<file path="config.mk">
export PLATFORM = asap7
export DESIGN_NAME = dd_scan_capture
export DESIGN_NICKNAME = d
export VERILOG_FILES = /design/src/rtl/dd_scan_capture_pkg.sv /design/src/rtl/dd_scan_capture_decoder.sv /design/src/rtl/dd_scan_capture.sv
export SDC_FILE = /design/constraint.sdc
export NUM_CORES = 1
export LEC_CHECK = 0
export CELL_PAD_IN_SITES_DETAIL_PLACEMENT = 1
export CELL_PAD_IN_SITES_GLOBAL_PLACEMENT = 2
export CORE_MARGIN = 1
export CORE_UTILIZATION = 45
export CORNER = TC
export DETAILED_ROUTE_END_ITERATION = 7
export DONT_BUFFER_PORTS = 1
export PLACE_DENSITY_LB_ADDON = 0.05
export SLEW_MARGIN = 20
export SYNTH_ARGS = -nofsm -noshare
export SYNTH_HDL_FRONTEND = slang
export SYNTH_SLANG_ARGS = --single-unit
</file>
<file path="constraint.sdc">
# times in ps, capacitances in fF
create_clock -name clk -period 560 [get_ports clk]
set_clock_uncertainty 15 [all_clocks]
set_input_delay 112 -clock clk [delete_from_list [all_inputs] [get_ports clk]]
set_output_delay 112 -clock clk [all_outputs]
set_load 1 [all_outputs]
</file>
<file path="src/rtl/dd_scan_capture_pkg.sv">
// Shared types and glyph table for the 7-segment scan capture block.
// The glyph table is stored active-high in gfedcba order, with dp (bit 7) always 0.
package DDScanTypes;

    typedef logic [3:0] DigitIndex;
    typedef logic [7:0] SegPattern;
    typedef logic [3:0] HexDigit;

    typedef enum logic {
        COLLECT,
        FULL
    } FrameState;

    localparam SegPattern SEG_IDLE = 8'hFF;

    localparam SegPattern SEG_GLYPH [16] = '{
        8'h3F, 8'h06, 8'h5B, 8'h4F,
        8'h66, 8'h6D, 8'h7D, 8'h07,
        8'h7F, 8'h6F, 8'h77, 8'h7C,
        8'h39, 8'h5E, 8'h79, 8'h71
    };

endpackage

</file>
<file path="src/rtl/dd_scan_capture_decoder.sv">
// Reverse lookup of an active-high gfedcba segment pattern into a hex digit.
// Patterns that match no glyph decode to value 0 with known low.
module dd_seg_decoder
    import DDScanTypes::*;
(
    input  logic [6:0] pattern,
    output logic       known,
    output logic [3:0] hex
);

    always_comb begin
        known = 1'b0;
        hex   = 4'h0;
        for (int g = 0; g < 16; g++) begin
            if (SEG_GLYPH[g][6:0] == pattern) begin
                known = 1'b1;
                hex   = HexDigit'(g);
            end
        end
    end

endmodule

</file>
<file path="src/rtl/dd_scan_capture.sv">
// Samples a multiplexed 7-segment display bus and rebuilds the shown hex value of each digit,
// publishing a full-frame snapshot over a valid/ready handshake once every digit has been seen.
module dd_scan_capture
    import DDScanTypes::*;
#(
    parameter int NUM_DIGITS    = 4,
    parameter int SEG_WIDTH     = 8,
    parameter int STABLE_CYCLES = 4
) (
    input  logic                    clk,
    input  logic                    rst,
    input  logic [NUM_DIGITS-1:0]   gate_i,
    input  logic [SEG_WIDTH-1:0]    seg_i,
    output logic [NUM_DIGITS*4-1:0] frame_digit_o,
    output logic [NUM_DIGITS-1:0]   frame_dp_o,
    output logic [NUM_DIGITS-1:0]   frame_known_o,
    output logic                    frame_valid_o,
    input  logic                    frame_ready_i,
    output logic                    overrun_o,
    output logic                    err_multi_o
);

    localparam logic [SEG_WIDTH-1:0] SEG_RESET = SEG_WIDTH'(SEG_IDLE);
    localparam logic [3:0]           CNT_LAST  = 4'(STABLE_CYCLES - 1);
    localparam logic [3:0]           CNT_MAX   = 4'(STABLE_CYCLES);

    logic [NUM_DIGITS-1:0]   gate_meta;
    logic [NUM_DIGITS-1:0]   gate_s;
    logic [NUM_DIGITS-1:0]   gate_prev;
    logic [SEG_WIDTH-1:0]    seg_meta;
    logic [SEG_WIDTH-1:0]    seg_s;
    logic [SEG_WIDTH-1:0]    seg_prev;

    logic [3:0]              cnt;
    logic                    same;
    logic                    strobe;

    logic [7:0]              low_count;
    logic                    one_low;
    logic                    multi_low;
    logic [NUM_DIGITS-1:0]   cap_mask;

    logic                    glyph_known;
    logic [3:0]              glyph_hex;

    logic [NUM_DIGITS*4-1:0] work_digit;
    logic [NUM_DIGITS-1:0]   work_dp;
    logic [NUM_DIGITS-1:0]   work_known;
    logic [NUM_DIGITS-1:0]   seen;
    FrameState               state;

    // Two-flop synchronizer plus one delayed copy for change detection; idle is all lines high.
    always_ff @(posedge clk) begin
        if (rst) begin
            gate_meta <= '1;
            gate_s    <= '1;
            gate_prev <= '1;
            seg_meta  <= SEG_RESET;
            seg_s     <= SEG_RESET;
            seg_prev  <= SEG_RESET;
        end else begin
            gate_meta <= gate_i;
            gate_s    <= gate_meta;
            gate_prev <= gate_s;
            seg_meta  <= seg_i;
            seg_s     <= seg_meta;
            seg_prev  <= seg_s;
        end
    end

    assign same   = (gate_s == gate_prev) && (seg_s == seg_prev);
    assign strobe = same && (cnt == CNT_LAST);

    // Saturating at STABLE_CYCLES keeps the strobe to a single cycle per stable pattern.
    always_ff @(posedge clk) begin
        if (rst) begin
            cnt <= 4'd0;
        end else if (!same) begin
            cnt <= 4'd0;
        end else if (cnt < CNT_MAX) begin
            cnt <= cnt + 4'd1;
        end
    end

    always_comb begin
        low_count = 8'd0;
        for (int i = 0; i < NUM_DIGITS; i++) begin
            if (!gate_s[i]) begin
                low_count = low_count + 8'd1;
            end
        end
    end

    assign one_low   = (low_count == 8'd1);
    assign multi_low = (low_count > 8'd1);
    assign cap_mask  = (strobe && one_low) ? ~gate_s : '0;

    dd_seg_decoder u_decoder (
        .pattern (~seg_s[6:0]),
        .known   (glyph_known),
        .hex     (glyph_hex)
    );

    // Working copy of each digit; a repeat capture before frame completion simply overwrites.
    always_ff @(posedge clk) begin
        if (rst) begin
            work_digit <= '0;
            work_dp    <= '0;
            work_known <= '0;
        end else begin
            for (int i = 0; i < NUM_DIGITS; i++) begin
                if (cap_mask[i]) begin
                    work_digit[4*i +: 4] <= glyph_hex;
                    work_dp[i]           <= ~seg_s[7];
                    work_known[i]        <= glyph_known;
                end
            end
        end
    end

    // A capture landing in the FULL cycle belongs to the next frame, hence seen <= cap_mask there.
    always_ff @(posedge clk) begin
        if (rst) begin
            state         <= COLLECT;
            seen          <= '0;
            frame_digit_o <= '0;
            frame_dp_o    <= '0;
            frame_known_o <= '0;
            frame_valid_o <= 1'b0;
            overrun_o     <= 1'b0;
            err_multi_o   <= 1'b0;
        end else begin
            if (strobe && multi_low) begin
                err_multi_o <= 1'b1;
            end
            case (state)
                COLLECT: begin
                    seen <= seen | cap_mask;
                    if (seen == '1) begin
                        state <= FULL;
                    end
                    if (frame_valid_o && frame_ready_i) begin
                        frame_valid_o <= 1'b0;
                    end
                end
                FULL: begin
                    frame_digit_o <= work_digit;
                    frame_dp_o    <= work_dp;
                    frame_known_o <= work_known;
                    seen          <= cap_mask;
                    if (frame_valid_o && !frame_ready_i) begin
                        overrun_o <= 1'b1;
                    end
                    frame_valid_o <= 1'b1;
                    state         <= COLLECT;
                end
                default: begin
                    state <= COLLECT;
                end
            endcase
        end
    end

endmodule

</file>
==> Word level (Yosys, flattened, before mapping) <==
Index checks and enable logic that the tools add are counted.
{ "word_totals": {"out_inout_bits": 27, "input_bits": 15, "reg_bits": 96, "elab_cells": 111} }
{ "op_classes": {"bitwise": 6, "n_reduce_logical": 9, "mux": 41, "n_lt_le_gt_ge": 2, "eq_ne": 22, "add_sub_neg": 4} }
{ "ops": {"columns": ["op", "count"], "rows": [
  ["$eq 7x7->1 const A", 12],
  ["$mux 4", 9],
  ["$add 8x1->8 const B", 3],
  ["$mux 8", 3],
  ["$mux 1", 20],
  ["$eq 3x7->1 const A", 2],
  ["$eq 6x7->1 const A", 2],
  ["$mux 3", 4],
  ["$eq 8x1->1 const B", 1],
  ["$eq 8x8->1", 1],
  ["$gt 8x1->1 const B", 1],
  ["$pmux 4 s2", 1],
  ["$not 7->7", 1],
  ["$logic_and 1x1->1", 6],
  ["$add 4x1->4 const B", 1],
  ["$eq 4x2->1 const B", 1],
  ["$eq 4x4->1", 1],
  ["$eq 4x4->1 const B", 1],
  ["$lt 4x3->1 const B", 1],
  ["$mux 2", 2],
  ["$not 4->4", 1],
  ["$or 4x4->4", 1],
  ["$pmux 1 s2", 2],
  ["$not 1->1", 3],
  ["4 further kinds", 4]
]} }

==> Depth between registers and ports, before layout <==
Gate-level depths: netlist (run 1).
{ "logic_depth": {"ltp_word": 18, "depth_mapped": 8, "ltp_nobuf": 6} }

==> By module <==
From an unflattened synthesis (run 1), not the netlist that was laid out.
{ "unflattened": {"hier_cells": 421, "hier_area_um2": 56.920} }
{ "by_module_without_submodules": {"columns": ["mod", "cells_each", "area_each_um2", "n_inst"], "rows": [
  ["dd_scan_capture", 370, 52.094, 1],
  ["dd_seg_decoder", 51, 4.826, 1]
]} }

==> Least setup slack after synthesis (run 1) <==
OpenSTA, ideal clock, no wires.
{ "synth_timing": {"kind": "flip-flop to flip-flop", "from": "register gate_s[2]", "to": "register work_dp[3]", "slack_ps": 218.1, "t_required_ps": 524.8, "n_path_buf": 1, "t_arrival_ps": 306.7, "setup_ps": 20.2, "synth_period_minus_slack_ps": 341.9, "stages_incl_launch_ff": 8, "cell_sequence": "DFFHQNx1 -> XOR2x2 -> OR4x1 -> OR5x1 -> OR4x2 -> BUFx6f -> NAND2x1 -> OA211x2"} }
{ "synth_via": {"elab_chain_cells": 6, "word_cells_on_any_way": 9, "cone_classes": "add/sub: 1; eq/ne: 2; mux: 3; reduce/logical: 3"} }
{ "synth_rtl": {"columns": ["element", "line", "rtl"], "rows": [
  ["from (decl)", "dd_scan_capture.sv:28", "logic [NUM_DIGITS-1:0] gate_s;"],
  ["from (signal assigned)", "dd_scan_capture.sv:63", "gate_s <= gate_meta;"],
  ["$mux 8", "dd_scan_capture.sv:88", "if (!gate_s[i]) begin"],
  ["$add 8x1->8", "dd_scan_capture.sv:89", "low_count = low_count + 8'd1;"],
  ["$mux 8", "dd_scan_capture.sv:88", null],
  ["$eq 8x1->1", "dd_scan_capture.sv:94", "assign one_low = (low_count == 8'd1);"],
  ["$logic_and 1x1->1 (*)", "dd_scan_capture.sv:96", "assign cap_mask = (strobe && one_low) ? ~gate_s : '0;"],
  ["$mux 4 (*)", "dd_scan_capture.sv:96", null],
  ["to (signal, indexed assignment)", "dd_scan_capture.sv:114", "work_dp[i] <= ~seg_s[7];"],
  ["to (decl)", "dd_scan_capture.sv:47", "logic [NUM_DIGITS-1:0] work_dp;"]
]} }
Every way passes the cells marked *; elsewhere a longest branch is shown, timed or not.
A chain may end at the register's enable or synchronous reset.

==> Worst setup path in the final report (run 1) <==
{ "layout_timing": {"from": "register seg_s[1]", "to": "register work_digit[3]"} }
{ "layout_via": {"elab_chain_cells": 10, "word_cells_on_any_way": 22, "cone_classes": "eq/ne: 9; mux: 9; bitwise: 1; reduce/logical: 3"} }
{ "layout_rtl": {"columns": ["element", "line", "rtl"], "rows": [
  ["from (decl)", "dd_scan_capture.sv:31", "logic [SEG_WIDTH-1:0] seg_s;"],
  ["from (signal assigned)", "dd_scan_capture.sv:66", "seg_s <= seg_meta;"],
  ["$not 7->7", "dd_scan_capture.sv:99", ".pattern (~seg_s[6:0]),"],
  ["$eq 7x7->1", "dd_scan_capture_decoder.sv:15", "if (SEG_GLYPH[g][6:0] == pattern) begin"],
  ["$mux 4 (8 in series)", "dd_scan_capture_decoder.sv:15", null],
  ["to (signal, indexed assignment)", "dd_scan_capture.sv:113", "work_digit[4*i +: 4] <= glyph_hex;"],
  ["to (decl)", "dd_scan_capture.sv:46", "logic [NUM_DIGITS*4-1:0] work_digit;"]
]} }
Parallel ways exist; a longest one is shown, timed or not.

==> impl_metrics.yaml, run 1 <==
run_status:
  status: "finished clean"
cts:
  htree_levels: 3
  root_buffer: "BUFx4"
  cts_tree: "built"
  cts_inserted_buffers: 9
  clkSinkCount: 96
  cts_setup_buffers: 0
  clk_latency_ps: 65
  clockBufferDepth: 2
  postCtsHoldBufs: 0
  path_clk_slew_ps: 27
  cts_resized: 0
setup_path:
  crit_arrival_ps: 423
  timing.rr.end: "work_digit[3]"
  cp-end-kind: "register"
  path_class: "reg2reg"
  critPathLaunchType: "register"
  r2r-start: "seg_s[1]"
  reg2reg_slack_ps: 174
  path_max_fanout: 13
  r2r_cells: 6
  startpoint: "seg_s[1]"
  crit_required_ps: 597
flow_run:
  max_cap_violations: 0
power:
  p_leak_uw: 0.0515
  powerDensity_nw_per_um2: 5970
  peakVddDrop_mv: 3.04
  total_power_uw: 340
global_routing:
  grt_pass1_vias: 2960
  grt_use_total: 0.0680
  grt_pass1_wl_um: 1430
  grt.overflow.total: 0
  grt_max_degree: 66
logic_synthesis:
  synth_cells: 387
  yosysWarnings: 1
  synth_ff_type: "DFFHQNx1"
  ys_seq_area_frac: 0.508
  ys_seq_elements: 96
  async_reset_ff_frac: 0
  syn_avg_cell_area_um2: 0.142
  syn_area_um2: 55.1
  synthesis.nets: 402
  ys_types: 27
timing:
  hold_violations: 0
  setup_tns_ps: 0
  setup_viol: 0
  rsz0062_at_grt: "false"
  period_minus_slack_ps: 386
  fmax_mhz: 2590
  slew_headroom: 0.267
  tightest_slew_ps: 234
  slew_viol_final: 0
  post-route-period-util: 0.689
floorplan:
  rows: 40
  die_area_um2: 171
  top_level_ports: 42
  core-area_um2: 119
  die_x_um: 13.1
  start_util: 0.463
  die_h_um: 13.1
finish:
  diodes: 0
  final_cell_area_um2: 57.0
  drive_gt1_frac: 0.300
  nFillCells: 724
  layout_common_cells: "DFFHQNx1, NAND2x1, OA211x2"
  nets: 387
  syn_to_final_growth_pct: 3.41
  final_util: 0.479
  layout_commonest_cell: "DFFHQNx1"
placement:
  dp_hpwl_um: 583
  portBuffers: 0
  gp_congestion: 0.507
  placed_area_um2: 55.2
route:
  num_vias: 3135
  drc: 0
  drtIter0Drc: 124
  drt-pass1-iter-count: 4
  wl_um: 897
  ant_nets: 0
  viasPerCell: 6.86
  detail_route.wl_per_cell_um: 1.96
worst_hold_path:
  min_path_cells: 1
  hold_start: "rst"
  min_to: "overrun_o"
  hold_class: "in2reg"
==> worst max-delay path by stage <==
stage                         end  slack, ps
floorplan              work_dp[3]        218
global placement    work_digit[0]        176
detailed placement  work_digit[2]        175
CTS                 work_digit[2]        174
global route        work_digit[0]        161
finish              work_digit[3]        174
==> final cells by class <==
cell class | instances | area [um2] | share of cell area
Sequential cell | 96 | 28.0 | 0.491
Inverter | 42 | 1.87 | 0.0327
Clock inverter | 1 | 0.0729 | 0.00128
Timing Repair Buffer | 1 | 0.0875 | 0.00153
Clock buffer | 15 | 1.71 | 0.0299
Multi-Input combinational cell | 222 | 22.9 | 0.402
Tap cell | 80 | 2.33 | 0.0409
==> metal layers <==
layer  up-vias  track usage  routed length (um)
M7           -            0                   0
M6           0            0                   0
M5           0       0.0305                  34
M4          37       0.0224                  63
M3         139        0.120                 402
M2        1700        0.164                 396
M1        1259            -                   -
==> metrics by stage <==
step	hold WS (ps)	cells	setup slack (ps)
floorplan	30.7	387	218
global placement	30.9	441	176
detailed placement	31.1	441	175
CTS	18.0	457	174
global route	14.7	457	161
finish	20.9	457	174
==> power breakdown <==
group | total [uW] | internal, uW | leakage [uW] | switching (uW)
logic | 13.5 | 6.92 | 0.0283 | 6.56
clock network | 119 | 54.6 | 0.00217 | 63.9
registers | 208 | 204 | 0.0210 | 4.04
total | 340 | 265 | 0.0515 | 74.5
==> state kept, by name (all words and copies together), names as in the netlist, 8 cells and up <==
name	count
frame_digit_o	16
seg_prev	8
seg_s	8
seg_meta	8
work_digit	16
==> critical path, stage by stage, from the launching register on <==
cell	delay, ps
DFFHQNx1	92
XOR2x2	43
OR4x1	38
OR4x1	44
OR4x1	84
NAND2x1	24
OA211x2	30
==> cell families (layout without fill, tap and decap cells) <==
logic type,count (synthesis),in the layout,share of synthesized area
AO/OA/AOI/OAI,68,68,0.142
XOR/XNOR,15,15,0.0439
adder cells (fa/ha/maj),1,1,0.00238
buffers and inverters,69,59,0.0759
flip-flops,96,96,0.508
AND/OR/NAND/NOR,138,138,0.228
==> synth_stat cells, drive strengths merged, types with 7 or more instances <==
| cell | instances | area (um2) |
|---|---|---|
| OA211 | 52 | 6.07 |
| NOR2 | 8 | 0.700 |
| OR4 | 11 | 1.15 |
| AND3 | 9 | 0.787 |
| DFFHQN | 96 | 28.0 |
| BUF | 27 | 2.35 |
| NAND2 | 73 | 6.39 |
| XOR2 | 15 | 2.42 |
| AND4 | 7 | 0.714 |
| OA21 | 7 | 0.714 |
| OR2 | 16 | 1.40 |
| INV | 42 | 1.84 |
Note: power is estimated with default switching activity, not from simulation.
==> run 2, diff against run 1 <==
--- a/config.mk
+++ b/config.mk
@@ -5,10 +5,11 @@
 export SDC_FILE = /design/constraint.sdc
 export NUM_CORES = 1
 export LEC_CHECK = 0
+export ABC_AREA = 1
 export CELL_PAD_IN_SITES_DETAIL_PLACEMENT = 1
 export CELL_PAD_IN_SITES_GLOBAL_PLACEMENT = 2
 export CORE_MARGIN = 1
-export CORE_UTILIZATION = 45
+export CORE_UTILIZATION = 43
 export CORNER = TC
 export DETAILED_ROUTE_END_ITERATION = 7
 export DONT_BUFFER_PORTS = 1
==> constraint.sdc (replaced) <==
# times in ps, capacitances in fF
create_clock -name clk -period 370 [get_ports clk]
set_clock_uncertainty 15 [all_clocks]
set_input_delay 74 -clock clk [delete_from_list [all_inputs] [get_ports clk]]
set_output_delay 74 -clock clk [all_outputs]
set_load 1 [all_outputs]
==> run 2 against run 1 <==
Effect of this change:
- critical path type unchanged
- critical endpoint is now work_digit[15]
- setup slack got worse by 130 ps
- first-iteration DRC count fell by 65%
- flip-flop and latch count did not move
- design area rose by 24%
- clock-buffer cell count fell by 2
- utilization fell by 2.4 points
- via count rose by 14%
- global-route usage fell by 0.26 points
- wire length rose by 16%
- highest routed layer unchanged
- synthesized area rose by 22%
- fmax rose by 19%
==> impl_metrics.yaml, run 2 <==
run_status:
  status: "finished clean"
logic_synthesis:
  netlist.area_leader.share: 0.416
  ys_seq_elements: 96
  ys_seq_area_frac: 0.416
  yosys-top-cells-area: "DFFHQNx1, NAND2x1, OA21x2, NAND3x1, OAI21x1"
  synth_ff_type: "DFFHQNx1"
  ys_types: 30
  yosysWarnings: 1
  syn_avg_cell_area_um2: 0.139
  async_reset_ff_frac: 0
  synth_top_area_cell: "DFFHQNx1"
  netlist_top_cells_count: "DFFHQNx1, INVx1, NAND2x1"
  synth_most_common_cell: "DFFHQNx1"
  synth_cells: 486
  syn_area_um2: 67.3
  synthesis.nets: 501
finish:
  diodes: 0
  drive_gt1_frac: 0.282
  nFillCells: 961
  layout_commonest_cell: "DFFHQNx1"
  reg_top3: "frame_digit_o: 16 flops, work_digit: 16 flops"
  syn_to_final_growth_pct: 4.78
  layout_common_cells: "DFFHQNx1, INVx1, NAND2x1"
  final_cell_area_um2: 70.6
  final_cell_count_no_fill: 595
  nets: 513
placement:
  portBuffers: 0
  placed_area_um2: 67.8
  dp_hpwl_um: 765
  placed_cells: 565
  gp_congestion: 0.512
cts:
  cts_inserted_buffers: 9
  root_buffer: "BUFx4"
  cts_tree: "built"
  htree_levels: 3
  path_clk_slew_ps: 28
  cts_resized: 0
  postCtsHoldBufs: 14
  cts_setup_buffers: 0
  clockBufferDepth: 2
  clkSinkCount: 96
  clk_latency_ps: 66
floorplan:
  die_h_um: 14.5
  die_area_um2: 211
  die_x_um: 14.5
  rows: 46
  start_util: 0.435
  core-area_um2: 155
  top_level_ports: 42
setup_path:
  timing.rr.end: "work_digit[15]"
  path_class: "reg2reg"
  r2r_cells: 9
  critPathLaunchType: "register"
  cp_slowest_cell: "DFFHQNx1"
  r2r-start: "seg_s[1]"
  crit_arrival_ps: 359
  slowest_delay_ps: 86
  crit_top_cell: "NOR2x2"
  path_cells: "XNOR2x1 > NAND2x2 > NOR2x2 > NAND2x1 > NOR2x2 > NAND3x2 > BUFx3 > OAI21x1 > AOI21x1"
  path_max_fanout: 8
  reg2reg_slack_ps: 45
  cp-end-kind: "register"
  crit_required_ps: 404
power:
  peakVddDrop_mv: 1.91
  p_leak_uw: 0.0604
  powerDensity_nw_per_um2: 7610
timing:
  setup_tns_ps: 0
  fmax_mhz: 3080
  period_minus_slack_ps: 325
  tightest_slew_ps: 221
  rsz0062_at_grt: "false"
  slew_viol_final: 0
  setup_viol: 0
  slew_headroom: 0.308
  post-route-period-util: 0.877
  hold_violations: 0
route:
  detail_route.wl_per_cell_um: 1.75
  drtIter0Drc: 44
  viasPerCell: 6.01
  drc: 0
  drt-pass1-iter-count: 3
  num_vias: 3577
  ant_nets: 0
  wl_um: 1040
worst_hold_path:
  hold_start: "rst"
  min_path_cells: 2
  hold_class: "in2reg"
  min_to: "cnt[0]"
global_routing:
  grt.overflow.total: 0
  grt_max_degree: 40
  grt_use_total: 0.0653
  grt_pass1_vias: 3567
  grt_pass1_wl_um: 1730
flow_run:
  max_cap_violations: 0
run 2: cell types whose count changed in the layout (fill, tap and decap cells not counted), sizes merged, moves of 28 or more:
cell,delta
NAND3,+29
OA211,-52
INV,+37
BUF,+28
OAI21,+29
OA21,+43
run 2: layer usage:
layer / share of wire / vias to the layer above / wire length [um] / GRT usage
M4: 0.040 / 33 / 42 / 0.0183
M3: 0.50 / 71 / 516 / 0.136
M6: 0 / 0 / 0 / 0
M7: 0 / - / 0 / 0
M1: - / 1522 / - / -
M2: 0.43 / 1951 / 444 / 0.139
M5: 0.036 / 0 / 38 / 0.0248
run 2: report_power, final:
group,internal [uW],switching (uW)
Clock,72.3,105
Sequential,308,5.14
Combinational,18.7,27.1
Total,399,138
run 2: worst max path at each step:
stage                        start              to  slack, ps  cells after the start
after detailed placement  seg_s[3]   work_known[2]         46                      9
final                     seg_s[1]  work_digit[15]         45                      9
after global routing      seg_s[4]  work_digit[10]         28                     10
after floorplan           seg_s[2]  work_digit[10]         67                      9
after global placement    seg_s[3]      work_dp[2]         48                      9
after CTS                 seg_s[3]  work_digit[15]         41                      9
run 2: layout make-up:
cell class	instances	area [um2]	share of cell area
well taps	92	2.68	0.0380
flip-flops and latches	96	28.0	0.397
repair buffers	31	2.68	0.0380
inverters	77	3.57	0.0506
clock buffers	13	1.43	0.0202
multi-input cells	283	31.9	0.452
clock inverters	3	0.277	0.00393
run 2: cells by family after synthesis:
kind of cell	share of synthesized area
AOI/OAI and AO/OA	0.183
xor gates and xnor gates	0.0353
buffers and inverters	0.110
DFF	0.416
and+or+nand+nor	0.256
run 2: metrics by stage:
step / setup slack (ps) / power, uW / utilization / hold WS (ps)
after detailed placement: 45.8 / 368 / 0.438 / 31.3
after floorplan: 67.1 / 370 / - / 30.7
after global placement: 48.1 / 368 / 0.438 / 30.9
final: 45.4 / 537 / 0.455 / 5.23
after global routing: 27.5 / 552 / 0.455 / 0.759
after CTS: 41.4 / 541 / 0.455 / 1.33
run 2: critical path, delay by kind of cell (launching register included):
| kind | cells | cell delay, ps |
|---|---|---|
| AO/OA/AOI/OAI | 2 | 26 |
| XOR/XNOR | 1 | 39 |
| buffers and inverters | 1 | 35 |
| flip-flops | 1 | 86 |
| AND/OR/NAND/NOR | 5 | 105 |
